### config.mk
export PLATFORM = asap7
export DESIGN_NAME = dac_spi_tx
export DESIGN_NICKNAME = d
export VERILOG_FILES = /design/src/rtl/dac_spi_tx.sv
export SDC_FILE = /design/constraint.sdc
export NUM_CORES = 1
export LEC_CHECK = 0
export BUFFER_PORTS_ARGS = -buffer_cell BUFx2_ASAP7_75t_R
export CORE_ASPECT_RATIO = 0.6
export CORE_UTILIZATION = 44
export CORNER = TC
export DETAILED_ROUTE_END_ITERATION = 6
export GPL_TIMING_DRIVEN = 0
export PLACE_DENSITY = 0.73
export SLEW_MARGIN = 15
export SYNTH_ARGS = -nofsm -noshare
export SYNTH_HDL_FRONTEND = slang
export SYNTH_SLANG_ARGS = --single-unit
### constraint.sdc
# times in ps, capacitances in fF
create_clock -name clk -period 250 [get_ports clk]
set_clock_uncertainty 10 [all_clocks]
set_input_delay 25 -clock clk [delete_from_list [all_inputs] [get_ports clk]]
set_output_delay 25 -clock clk [all_outputs]
set_load 3 [all_outputs]
### src/rtl/dac_spi_tx.sv
// dac_spi_tx: serialises one 12-bit DAC code as a 16-bit SPI frame (MSB first, sync_n framed).
// Latency: frame starts the cycle after start is accepted; 32*CLK_DIV shift cycles + CLK_DIV done cycles.
// Backpressure: start is honoured only in IDLE; requests while busy (incl. done_tick cycle) are dropped.
//
// Ports:
//   clk, rst          - system clock (rising edge), asynchronous active-high reset
//   start, data[11:0] - send request and DAC code, both sampled only while idle
//   pd_mode[1:0]      - power-down mode bits, present only when DAC_PD_MODE_EN is defined
//   dac_sync_n        - frame select, low for the 16 bit windows
//   dac_sclk          - serial clock, idles high, DAC samples on its falling edge
//   dac_sdata         - serial data, changes only when dac_sclk rises (window boundary)
//   busy, done_tick   - frame in progress / one-cycle pulse in the last DONE cycle
//
// Optional feature macro: DAC_PD_MODE_EN (adds pd_mode, placed in frame bits 13:12).
// Parameter CLK_DIV: clk cycles per half SCLK period, 1..255.

module dac_spi_tx #(
    parameter int CLK_DIV = 2
) (
    input  logic        clk,
    input  logic        rst,
    input  logic        start,
    input  logic [11:0] data,
`ifdef DAC_PD_MODE_EN
    input  logic [1:0]  pd_mode,
`endif
    output logic        dac_sync_n,
    output logic        dac_sclk,
    output logic        dac_sdata,
    output logic        busy,
    output logic        done_tick
);

    localparam logic [1:0] ST_IDLE  = 2'd0;
    localparam logic [1:0] ST_SHIFT = 2'd1;
    localparam logic [1:0] ST_DONE  = 2'd2;

    // Terminal count of the half-period counter.
    localparam logic [7:0] HALF_MAX = 8'(CLK_DIV - 1);

    // Bits 13:12 of the frame: the power-down selection, or 00 (normal operation).
    logic [1:0] pd_eff;
`ifdef DAC_PD_MODE_EN
    assign pd_eff = pd_mode;
`else
    assign pd_eff = 2'b00;
`endif

    logic [1:0]  state_q, state_d;
    logic [7:0]  hcnt_q, hcnt_d;     // cycles within the current half period
    logic        phase_q, phase_d;   // 0: SCLK-high half of a window, 1: SCLK-low half
    logic [3:0]  bit_q, bit_d;       // index k of the current bit window
    logic [15:0] frame_q, frame_d;   // shift register; bit 15 is the bit on the wire

    logic half_end;
    assign half_end = (hcnt_q == HALF_MAX);

    always_comb begin
        state_d = state_q;
        hcnt_d  = hcnt_q;
        phase_d = phase_q;
        bit_d   = bit_q;
        frame_d = frame_q;

        case (state_q)
            ST_IDLE: begin
                hcnt_d  = 8'd0;
                phase_d = 1'b0;
                bit_d   = 4'd0;
                if (start) begin
                    frame_d = {2'b00, pd_eff, data};
                    state_d = ST_SHIFT;
                end
            end

            ST_SHIFT: begin
                if (half_end) begin
                    hcnt_d = 8'd0;
                    if (!phase_q) begin
                        // SCLK falls here; data stays put so the DAC samples a stable bit.
                        phase_d = 1'b1;
                    end else begin
                        // Window boundary: SCLK rises and the next bit moves to the wire.
                        phase_d = 1'b0;
                        frame_d = {frame_q[14:0], 1'b0};
                        bit_d   = bit_q + 4'd1;
                        if (bit_q == 4'd15) begin
                            state_d = ST_DONE;
                        end
                    end
                end else begin
                    hcnt_d = hcnt_q + 8'd1;
                end
            end

            ST_DONE: begin
                if (half_end) begin
                    hcnt_d  = 8'd0;
                    state_d = ST_IDLE;
                end else begin
                    hcnt_d = hcnt_q + 8'd1;
                end
            end

            default: begin
                state_d = ST_IDLE;
                hcnt_d  = 8'd0;
                phase_d = 1'b0;
                bit_d   = 4'd0;
            end
        endcase
    end

    always_ff @(posedge clk or posedge rst) begin
        if (rst) begin
            state_q <= ST_IDLE;
            hcnt_q  <= 8'd0;
            phase_q <= 1'b0;
            bit_q   <= 4'd0;
            frame_q <= 16'd0;
        end else begin
            state_q <= state_d;
            hcnt_q  <= hcnt_d;
            phase_q <= phase_d;
            bit_q   <= bit_d;
            frame_q <= frame_d;
        end
    end

    // Outputs decode directly from reset flops, so an asserted rst reaches the
    // pins in the same cycle without waiting for a clock edge.
    assign busy       = (state_q != ST_IDLE);
    assign dac_sync_n = (state_q != ST_SHIFT);
    assign dac_sclk   = !((state_q == ST_SHIFT) && phase_q);
    assign dac_sdata  = (state_q == ST_SHIFT) && frame_q[15];
    assign done_tick  = (state_q == ST_DONE) && half_end;

endmodule

# == After elaboration in Yosys (flattened, before gate mapping) ==
# Cells that the tools add are included.
# classes
n_reduce_logical,12
n_mux,18
n_addsub,2
n_bitwise,1
n_eq_ne,10
# op_table
operator,n
two-way mux 16 bit,3
case mux 16 bit (2 select lines),1
two-way mux 8 bit,2
two-way mux 2 bit,5
"!= test 2 bit, second input constant",5
"adder 8 x 1 -> 8 bit, second input constant",1
"equality test 8 x 1 -> 1 bit, second input constant",1
two-way mux 4 bit,2
case mux 4 bit (2 select lines),1
case mux 2 bit (3 select lines),1
AND reduction 5 bit,1
"adder 4 x 1 -> 4 bit, second input constant",1
"equality test 4 bit, second input constant",1
AND reduction 4 bit,1
nonzero test 2 bit,2
logical AND 1 bit,3
AND reduction 3 bit,1
"equality test 2 x 1 -> 1 bit, second input constant",1
"equality test 2 bit, second input constant",1
zero test 2 bit,1
two-way mux 1 bit,2
"!= test 2 x 1 -> 1 bit, second input constant",1
case mux 1 bit (2 select lines),1
AND reduction 2 bit,1
3 further kinds,3
# word_totals
word_cells,48
out_inout_bits,5
input_bits,15
ff_bits,31

# == Logic depth before layout (Yosys ltp) ==
# Gate-level depths: netlist of the first run.
# depth
word_depth,5
mapped_depth,6
depth_no_buf,5

# == Worst setup path before layout of the first run ==
# No wires, ideal clock.
# synth_timing
kind,reg-to-reg
from,register state_q[0]
to,register hcnt_q[2]
slack_ps,-8.9
t_required_ps,218.8
setup_ps,21.2
period_less_slack_ps,258.9
stages_incl_launch_ff,7
n_path_buf,1
t_arrival_ps,227.6
cell_sequence,DFFASRHQNx1 > INVx1 > AND2x2 > INVx3 > BUFx6f > NAND2x1 > AND3x1
# synth_via
elab_chain_cells,3
word_cells_on_any_way,4
classes_between,eq/ne: 2; mux: 1; reduce/logical: 1
# synth_rtl
element,line,rtl
from (decl),49,"logic [1:0] state_q, state_d;"
from (signal assigned),122,state_q <= state_d;
equality test 2 x 1 -> 1 bit / equality test 2 bit (equally long branches),65,case (state_q)
OR reduction 2 bit (no source line) *,-,
two-way mux 8 bit *,-,
named net hcnt_d[2],50,"logic [7:0] hcnt_q, hcnt_d;"
to (signal assigned),123,hcnt_q <= hcnt_d;
to (decl),50,
# Mark *: on every way through the listed nets, which the timed path passes. The rest lies on a longest branch.
# A chain may end at the register's enable or synchronous reset.

# == Worst setup path in the final report of the first run ==
# layout_timing
from,register hcnt_q[2]
to,output port done_tick
# layout_via
elab_chain_cells,2
# layout_rtl
element,line,rtl
equality test 8 x 1 -> 1 bit,56,assign half_end = (hcnt_q == HALF_MAX);
logical AND 1 bit,136,assign done_tick = (state_q == ST_DONE) && half_end;
to (decl),31,output logic done_tick
# Every way passes these cells.

==> metrics.md, run 1 <==
| Metric | Value |
|---|---|
| Reg clk slew, reported paths | 33 ps |
| Avg Vias per Cell | 6.521 |
| CP cell instances | AND4x1 > AND4x2 > BUFx6f > AND2x4 > BUFx6f |
| TritonCTS clock tree | done |
| DIE AREA | 86.83 um2 |
| Die H | 7.629 um |
| Worst path top cell family by delay | simple AND/OR/NAND/NOR gates |
| Endpoint arrival time on the critical path | 253 ps |
| Share of layout cells above drive strength 1 | 46.69% |
| RSZ-0062 raised after global routing | true |
| Internal Power | 403.9 uW |
| Critical path launch point type | register |
| WL final | 522 um |
| CTS Sinks | 31 |
| Peak Freq | 3.470 GHz |
| Setup ws final | -38.21 ps |
| Routed wire length per instance | 1.851 um |
| Worst setup path startpoint | hcnt_q[2] |
| TritonCTS buffer count | 5 |
| Largest net degree at the start of global routing | 32 |
| Clock Latency Late Sink | 52 ps |
| Failing checks | setup timing |
| Global-route wire length before repair | 829 um |
| DR iter-0 viols | 38 |
| Post-DP HPWL | 327.8 um |
| Worst VDD drop | 0.007686 V |
| Core area | 50.45 um2 |
| Sequential Area | 11.75 um2 |
| DRC Markers | 0 |
| Psw | 194.7 uW |
| Crit path buf inv count | 2 |
| Hold slack | 4.977 ps |
| Status | finished, violations left |
| Crit path required time | 215 ps |
| Final nets | 256 |
| Max stage delay on crit path | 67 ps |
| Final ANT Viol Nets | 0 |
| Post-Syn Instances | 142 |
| Critical path peak fanout | 2 |
| Critical path type | register to primary output |
| Setup TNS | -319.6 ps |
| Final min period | 288.2 ps |
| Slew Viols, Final | 0 |
| Sequential element share of the synthesized area | 50.56% |
| Vias in the first global route | 1720 |
| Initial core utilization | 46.07% |
| Cell area after synthesis | 23.24 um2 |
| Synth warnings | 1 |
| Bufs on Longest Clock Path | 2 |
| Crit path top cell by count | BUFx6f |
| MaxCap Viol Count | 0 |
| Via count | 1839 |
| Number of cell rows | 20 |
| Reg-to-reg critical path startpoint | hcnt_q[2] |
| # setup viols final | 20 |
| Critical path's slowest cell | DFFASRHQNx1 |
| Sw Ratio | 32.52% |
| H-tree depth | 2 |
| Nature of the critical path endpoint | primary output |
| Slew @ Worst Pin | 135.7 ps |
| Routability cong. | 0.5005 |
| # fillers | 239 |
| Tcrit/Tclk final | 115.3% |
| Area grow syn2layout | 39.90% |
| Comb power frac | 40.4% |
| PD cells | 18410 nW/um2 |
| Slew HR | 57.60% |
| Total grt overflow | 0 |
| Chip width | 11.38 um |
| N_diodes | 0 |
| PortBufs | 19 |
| Number of iterations in the first detailed-routing pass | 3 |
| Total GRT Usage | 7.756% |
| Register share of total power | 42.3% |
| Syn Area/Cell | 0.1637 um2 |
| Hold Path Class | input port to async pin |
| Netlist cell types | 31 |
| Clock share of power | 17.3% |
| Leakage | 27.14 nW |
| Ports | 20 |
| Root buf cell | BUFx2 |
| Post-synthesis sequential element count | 31 |
| Multi-input logic area | 10.07 um2 |
| Final hold viol count | 0 |
[layout by cell type, fill, tap and decap left out, types with 4 or more instances in the layout]
| cell | synthesis | routed |
|---|---|---|
| AND2x2 | 8 | 6 |
| AND3x1 | 6 | 6 |
| DFFASRHQNx1 | 31 | 31 |
| TIEHIx1 | 1 | 31 |
| OAI22x1 | 5 | 5 |
| AO22x2 | 11 | 11 |
| AO32x1 | 13 | 13 |
| BUFx6f | 3 | 10 |
| NAND2x1 | 7 | 5 |
| BUFx2 | 2 | 35 |
| INVx2 | 0 | 4 |
| INVx1 | 23 | 19 |
| BUFx3 | 0 | 26 |
[sequential cells by signal, indices dropped and copies added (netlist names)]
name / count
frame_q: 16
hcnt_q: 8
state_q: 2
phase_q: 1
bit_q: 4
[cells by family (layout without fill, tap and decap cells)]
group | Yosys count | after routing | share of synthesized area [%]
AOI/OAI and AO/OA | 42 | 42 | 23.59
and+or+nand+nor | 34 | 34 | 15.06
DFF | 31 | 31 | 50.56
buffers and inverters | 29 | 99 | 7.152
xor gates and xnor gates | 5 | 5 | 3.450
other | 1 | 31 | 0.1882
[power groups by stage]
| stage | Clock, mW | Combinational (mW) | Sequential [mW] |
|---|---|---|---|
| finish | 0.104 | 0.242 | 0.253 |
| global route | 0.109 | 0.252 | 0.256 |
| CTS | 0.104 | 0.236 | 0.254 |
| detailed placement | 0 | 0.167 | 0.268 |
| global placement | 0 | 0.162 | 0.265 |
| floorplan | 0 | 0.145 | 0.261 |
[cells in the mapped netlist]
master / number / area, um2
AND5x1: 1 / 0.1166
AND4x2: 1 / 0.1166
XNOR2x2: 3 / 0.4811
AO32x1: 13 / 1.516
AND2x2: 8 / 0.6998
TIEHIx1: 1 / 0.04374
OR4x1: 2 / 0.2041
NAND3x1: 2 / 0.3208
BUFx6f: 3 / 0.4374
OAI21x1: 3 / 0.3499
OAI22x1: 5 / 0.7290
NOR3x1: 1 / 0.1604
NAND2x1: 7 / 0.6124
OR3x1: 3 / 0.2624
AND5x2: 1 / 0.2916
INVx3: 1 / 0.07290
BUFx2: 2 / 0.1458
AO22x1: 2 / 0.2624
AND4x1: 1 / 0.1021
INVx1: 23 / 1.006
OA21x2: 2 / 0.2041
AO21x1: 2 / 0.1750
AOI211x1: 1 / 0.1750
OA211x2: 1 / 0.1166
AO31x2: 1 / 0.2333
XOR2x2: 2 / 0.3208
NOR2x1: 1 / 0.08748
DFFASRHQNx1: 31 / 11.75
AO22x2: 11 / 1.604
AOI21x1: 1 / 0.1166
AND3x1: 6 / 0.5249
[worst paths after layout]
| check | endpoint | slack [ps] | cells past startpoint |
|---|---|---|---|
| max in group asynchronous | bit_q[2] | 190 | 3 |
| min | frame_q[12] | 5 | 3 |
| max reg2reg | frame_q[5] | -29 | 7 |
| max | done_tick | -38 | 5 |
| min reg2reg | frame_q[12] | 47 | 1 |
| min in group clk | frame_q[1] | 9 | 3 |
[per-stage QoR]
stage / power [mW] / instances / area [um2] / setup slack, ps / util (%)
after global routing: 0.6172 / 282 / 32.51 / -44.81 / 64.45
after global placement: 0.4278 / 231 / 27.24 / -21.18 / 53.99
after detailed placement: 0.4341 / 231 / 27.24 / -22.22 / 53.99
after floorplan: 0.4063 / 172 / 24.68 / -4.275 / -
after CTS: 0.5940 / 277 / 31.89 / -36.02 / 63.21
final: 0.5986 / 282 / 32.51 / -38.21 / 64.45
[layout make-up]
type                            count  share of cell area (%)
Clock buffer                        7                   2.287
Timing Repair Buffer               63                   17.09
Clock inverter                      1                  0.2242
Inverter                           24                   3.587
Sequential cell                    31                   36.14
Tap cell                           40                   3.587
Multi-Input combinational cell     81                   30.99
Buffer                              4                   1.928
Tie cell                           31                   4.170
[metal layers]
metal	vias to the layer above	global-route usage, %	routed length [um]
M6	0	0	0
M5	0	1.929	16
M4	23	2.750	61
M2	1007	19.30	204
M1	677	-	-
M7	-	0	0
M3	132	14.29	239
[timing repair]
item / in CTS / in global routing
gates cloned: 1 / 1
endpoints found under the hold margin: 12 / 31
endpoints found under the setup margin: 32 / 29
hold buffers: 13 / 1
setup buffers: 24 / 5
gates resized for setup: 18 / 7
pin swaps: 8 / 9
[tightest hold or removal path: cells and delay by family]
kind / cells / cell delay (ps)
buffers and inverters: 3 / 84
(Power assumes the default switching activity.)
==> run 2: changes to the inputs <==
--- a/config.mk
+++ b/config.mk
@@ -12,7 +12,6 @@
 export DETAILED_ROUTE_END_ITERATION = 6
 export GPL_TIMING_DRIVEN = 0
 export PLACE_DENSITY = 0.73
-export SLEW_MARGIN = 15
 export SYNTH_ARGS = -nofsm -noshare
 export SYNTH_HDL_FRONTEND = slang
 export SYNTH_SLANG_ARGS = --single-unit
==> constraint.sdc (replaced) <==
# times in ps, capacitances in fF
create_clock -name clk -period 250 [get_ports clk]
set_clock_uncertainty 10 [all_clocks]
set_input_delay 12.5 -clock clk [delete_from_list [all_inputs] [get_ports clk]]
set_output_delay 12.5 -clock clk [all_outputs]
set_load 3 [all_outputs]
==> run 2 against run 1 <==
  * The flow still finishes with violations (setup timing)
  * Register-to-register slack improved by 9 ps
  * Clock power is essentially flat
  * Die area stayed put
  * Routed wire length rose by 1.7%
  * Global-route usage barely moved
  * Sequential power hardly changed
  * Worst hold slack worse by 1.1 ps
  * First-iteration DRC count decreased by 21%
  * Fmax up 4.4%
  * Final cell count grew 1.8%
  * Largest cell class unchanged
==> metrics.md, run 2 (synthesized netlist as in run 1, its figures left out) <==
| Metric | Value |
|---|---|
| Status | finished, violations left |
| Failing checks | setup timing |
| N_diodes | 0 (unchanged) |
| Slew @ Worst Pin | 267.0 ps (+131.3 ps) |
| Internal Power | 398.7 uW (-1.3%) |
| TritonCTS clock tree | done |
| PortBufs | 19 (unchanged) |
| TritonCTS buffer count | 5 (unchanged) |
| Total grt overflow | 0 (unchanged) |
| Max reg flops | 16 (unchanged) |
| Hold Path Class | input port to register |
| Max stage delay on crit path | 66 ps (about the same) |
| Leakage | 26.40 nW (-2.7%) |
| Final nets | 261 (+2.0%) |
| RR Endpoint | frame_q[7] |
| CP cell instances | AND4x1 > AND4x2 > BUFx6f > AND2x4 > BUFx6f |
| Worst r2r path cells | 6 (-1) |
| Share of layout cells above drive strength 1 | 46.96% (+0.27 points) |
| Slew Viols, Final | 0 (unchanged) |
| Register with the most flip-flops | frame_q |
| Global-route wire length before repair | 833 um (+0.48%) |
| Critical path peak fanout | 2 (unchanged) |
| Worst setup path startpoint | hcnt_q[2] |
| Routed wl M3 | 250 um (+4.6%) |
| DIE AREA | 86.83 um2 (unchanged) |
| Dpl cells | 231 (unchanged) |
| # fillers | 242 (+1.3%) |
| Endpoint arrival time on the critical path | 254 ps (about the same) |
| Reg clk slew, reported paths | 31 ps (-2 ps) |
| Final ANT Viol Nets | 0 (unchanged) |
| Most frequent cells in the layout | 46 x BUFx2, 31 x DFFASRHQNx1, 31 x TIEHIx1 |
| Register share of total power | 42.9% (+0.6 points) |
| Max layer used | M5 |
| Die H | 7.629 um (unchanged) |
| Routability cong. | 0.5005 (unchanged) |
| DR iter-0 viols | 30 (-21%) |
| Final min period | 276.2 ps (-12.02 ps) |
| M4 WL post-DR | 61 um (unchanged) |
| Levels on crit path | 5 (unchanged) |
| Worst setup path end | done_tick |
| Layout Cells excl Fill | 287 (+1.8%) |
| Sequential Area | 11.75 um2 (unchanged) |
| PD cells | 18170 nW/um2 (-1.3%) |
| Critical path type | register to primary output |
| Number of iterations in the first detailed-routing pass | 3 (unchanged) |
| Worst VDD drop | 0.007677 V (-0.12%) |
| Comb power frac | 39.5% (-0.9 points) |
| Multi-input logic area | 10.07 um2 (unchanged) |
| RSZ-0062 raised after global routing | true |
| Reg-to-reg critical path startpoint | hcnt_q[2] |
| Routed wire length per instance | 1.850 um (about the same) |
| Psw | 193.2 uW (-0.76%) |
| M2 wire length | 202 um (-0.98%) |
| Crit path buf inv count | 2 (unchanged) |
| DRC Markers | 0 (unchanged) |
| Crit path top cell by count | BUFx6f |
| # setup viols final | 24 (+20%) |
| Number of cell rows | 20 (unchanged) |
| Initial core utilization | 46.07% (unchanged) |
| Final hold viol count | 0 (unchanged) |
| CTS Sinks | 31 (unchanged) |
| Most common cell after layout, fill and taps aside | BUFx2 |
| Critical path launch point type | register |
| Largest net degree at the start of global routing | 32 (unchanged) |
| Via count | 1869 (+1.6%) |
| Setup ws final | -26.19 ps (+12.02 ps) |
| Clock share of power | 17.6% (+0.3 points) |
| Nature of the critical path endpoint | primary output |
| Vias in the first global route | 1723 (+0.17%) |
| FF-to-FF setup slack | -20 ps (+9 ps) |
| Crit path required time | 228 ps (+13 ps) |
| Post-DP HPWL | 327.8 um (unchanged) |
| Avg Vias per Cell | 6.512 (-0.14%) |
| H-tree depth | 2 (unchanged) |
| WL final | 531 um (+1.7%) |
| Overall power | 592.0 uW (-1.1%) |
| Chip width | 11.38 um (unchanged) |
| Bufs on Longest Clock Path | 2 (unchanged) |
| Peak Freq | 3.621 GHz (+4.4%) |
| Critical path's slowest cell | DFFASRHQNx1 |
| Tcrit/Tclk final | 110.5% (-4.8 points) |
| MaxCap Viol Count | 0 (unchanged) |
| Core area | 50.45 um2 (unchanged) |
| Ports | 20 (unchanged) |
| Total GRT Usage | 7.773% (+0.017 points) |
| Root buf cell | BUFx2 |
| Slew HR | 16.57% (-41 points) |
| Worst path top cell family by delay | simple AND/OR/NAND/NOR gates |
| Sw Ratio | 32.63% (+0.11 points) |
| Clock Latency Late Sink | 51 ps (about the same) |
| Largest registers | frame_q (16), hcnt_q (8), bit_q (4) |
| Area grow syn2layout | 40.21% |
==> run 2: how the worst min path moves through the flow <==
stage	from	to	slack (ps)	cells past startpoint
2_1_floorplan	data[0]	frame_q[0]	13	1
3_3_place_gp	data[0]	frame_q[0]	30	2
3_5_place_dp	data[0]	frame_q[0]	31	2
4_1_cts	data[6]	frame_q[6]	0.2	4
5_1_grt	data[5]	frame_q[5]	1	4
6_report	data[5]	frame_q[5]	4	4
==> run 2: power groups by stage <==
stage / clock [mW] / sequential (mW) / combinational [mW]
2_1_floorplan: 0 / 0.261 / 0.145
3_3_place_gp: 0 / 0.265 / 0.162
3_5_place_dp: 0 / 0.268 / 0.167
4_1_cts: 0.104 / 0.253 / 0.223
5_1_grt: 0.109 / 0.257 / 0.243
6_report: 0.104 / 0.254 / 0.234
==> run 2: area by class of cell <==
class	instances	area share [%]
sequential	31	36.06
multi-input combinational	81	30.92
timing repair buffer	67	17.09
tie	31	4.161
tap	40	3.579
inverter	24	3.490
clock buffer	7	2.282
buffer	5	2.192
clock inverter	1	0.2237
==> run 2: worst register-to-register path, stage delays in order, from the launching register on <==
cell and delay [ps]:
DFFASRHQNx1 66, AND4x1 40, BUFx3 23, AND5x2 49
OAI21x1 24, BUFx3 29, AO22x2 27
==> run 2: timing repair <==
| action | CTS | global route |
|---|---|---|
| gates cloned | 1 | 0 |
| pin swaps | 7 | 3 |
| resized for setup | 13 | 3 |
| hold endpoints to repair | 12 | 4 |
| hold buffers | 19 | 4 |
| endpoints found under the setup margin | 32 | 29 |
| setup buffers | 20 | 4 |
==> run 2: layer usage <==
layer	vias up	track usage, %
M1	687	-
M2	1021	19.35
M3	136	14.58
M4	25	2.513
M5	0	1.830
M6	0	0
M7	-	0
==> run 2: metrics by stage <==
stage / setup slack [ps] / hold WS (ps) / instance area, um2 / util, % / setup TNS [ps]
after floorplan: -4.275 / 12.58 / 24.68 / - / -21.97
after global placement: -18.14 / 29.72 / 27.24 / 53.99 / -238.9
after detailed placement: -20.23 / 31.05 / 27.24 / 53.99 / -311.7
after CTS: -23.52 / 0.2488 / 31.77 / 62.98 / -231.8
after global routing: -32.53 / 1.484 / 32.59 / 64.60 / -444.1
final: -26.19 / 3.831 / 32.59 / 64.60 / -328.8
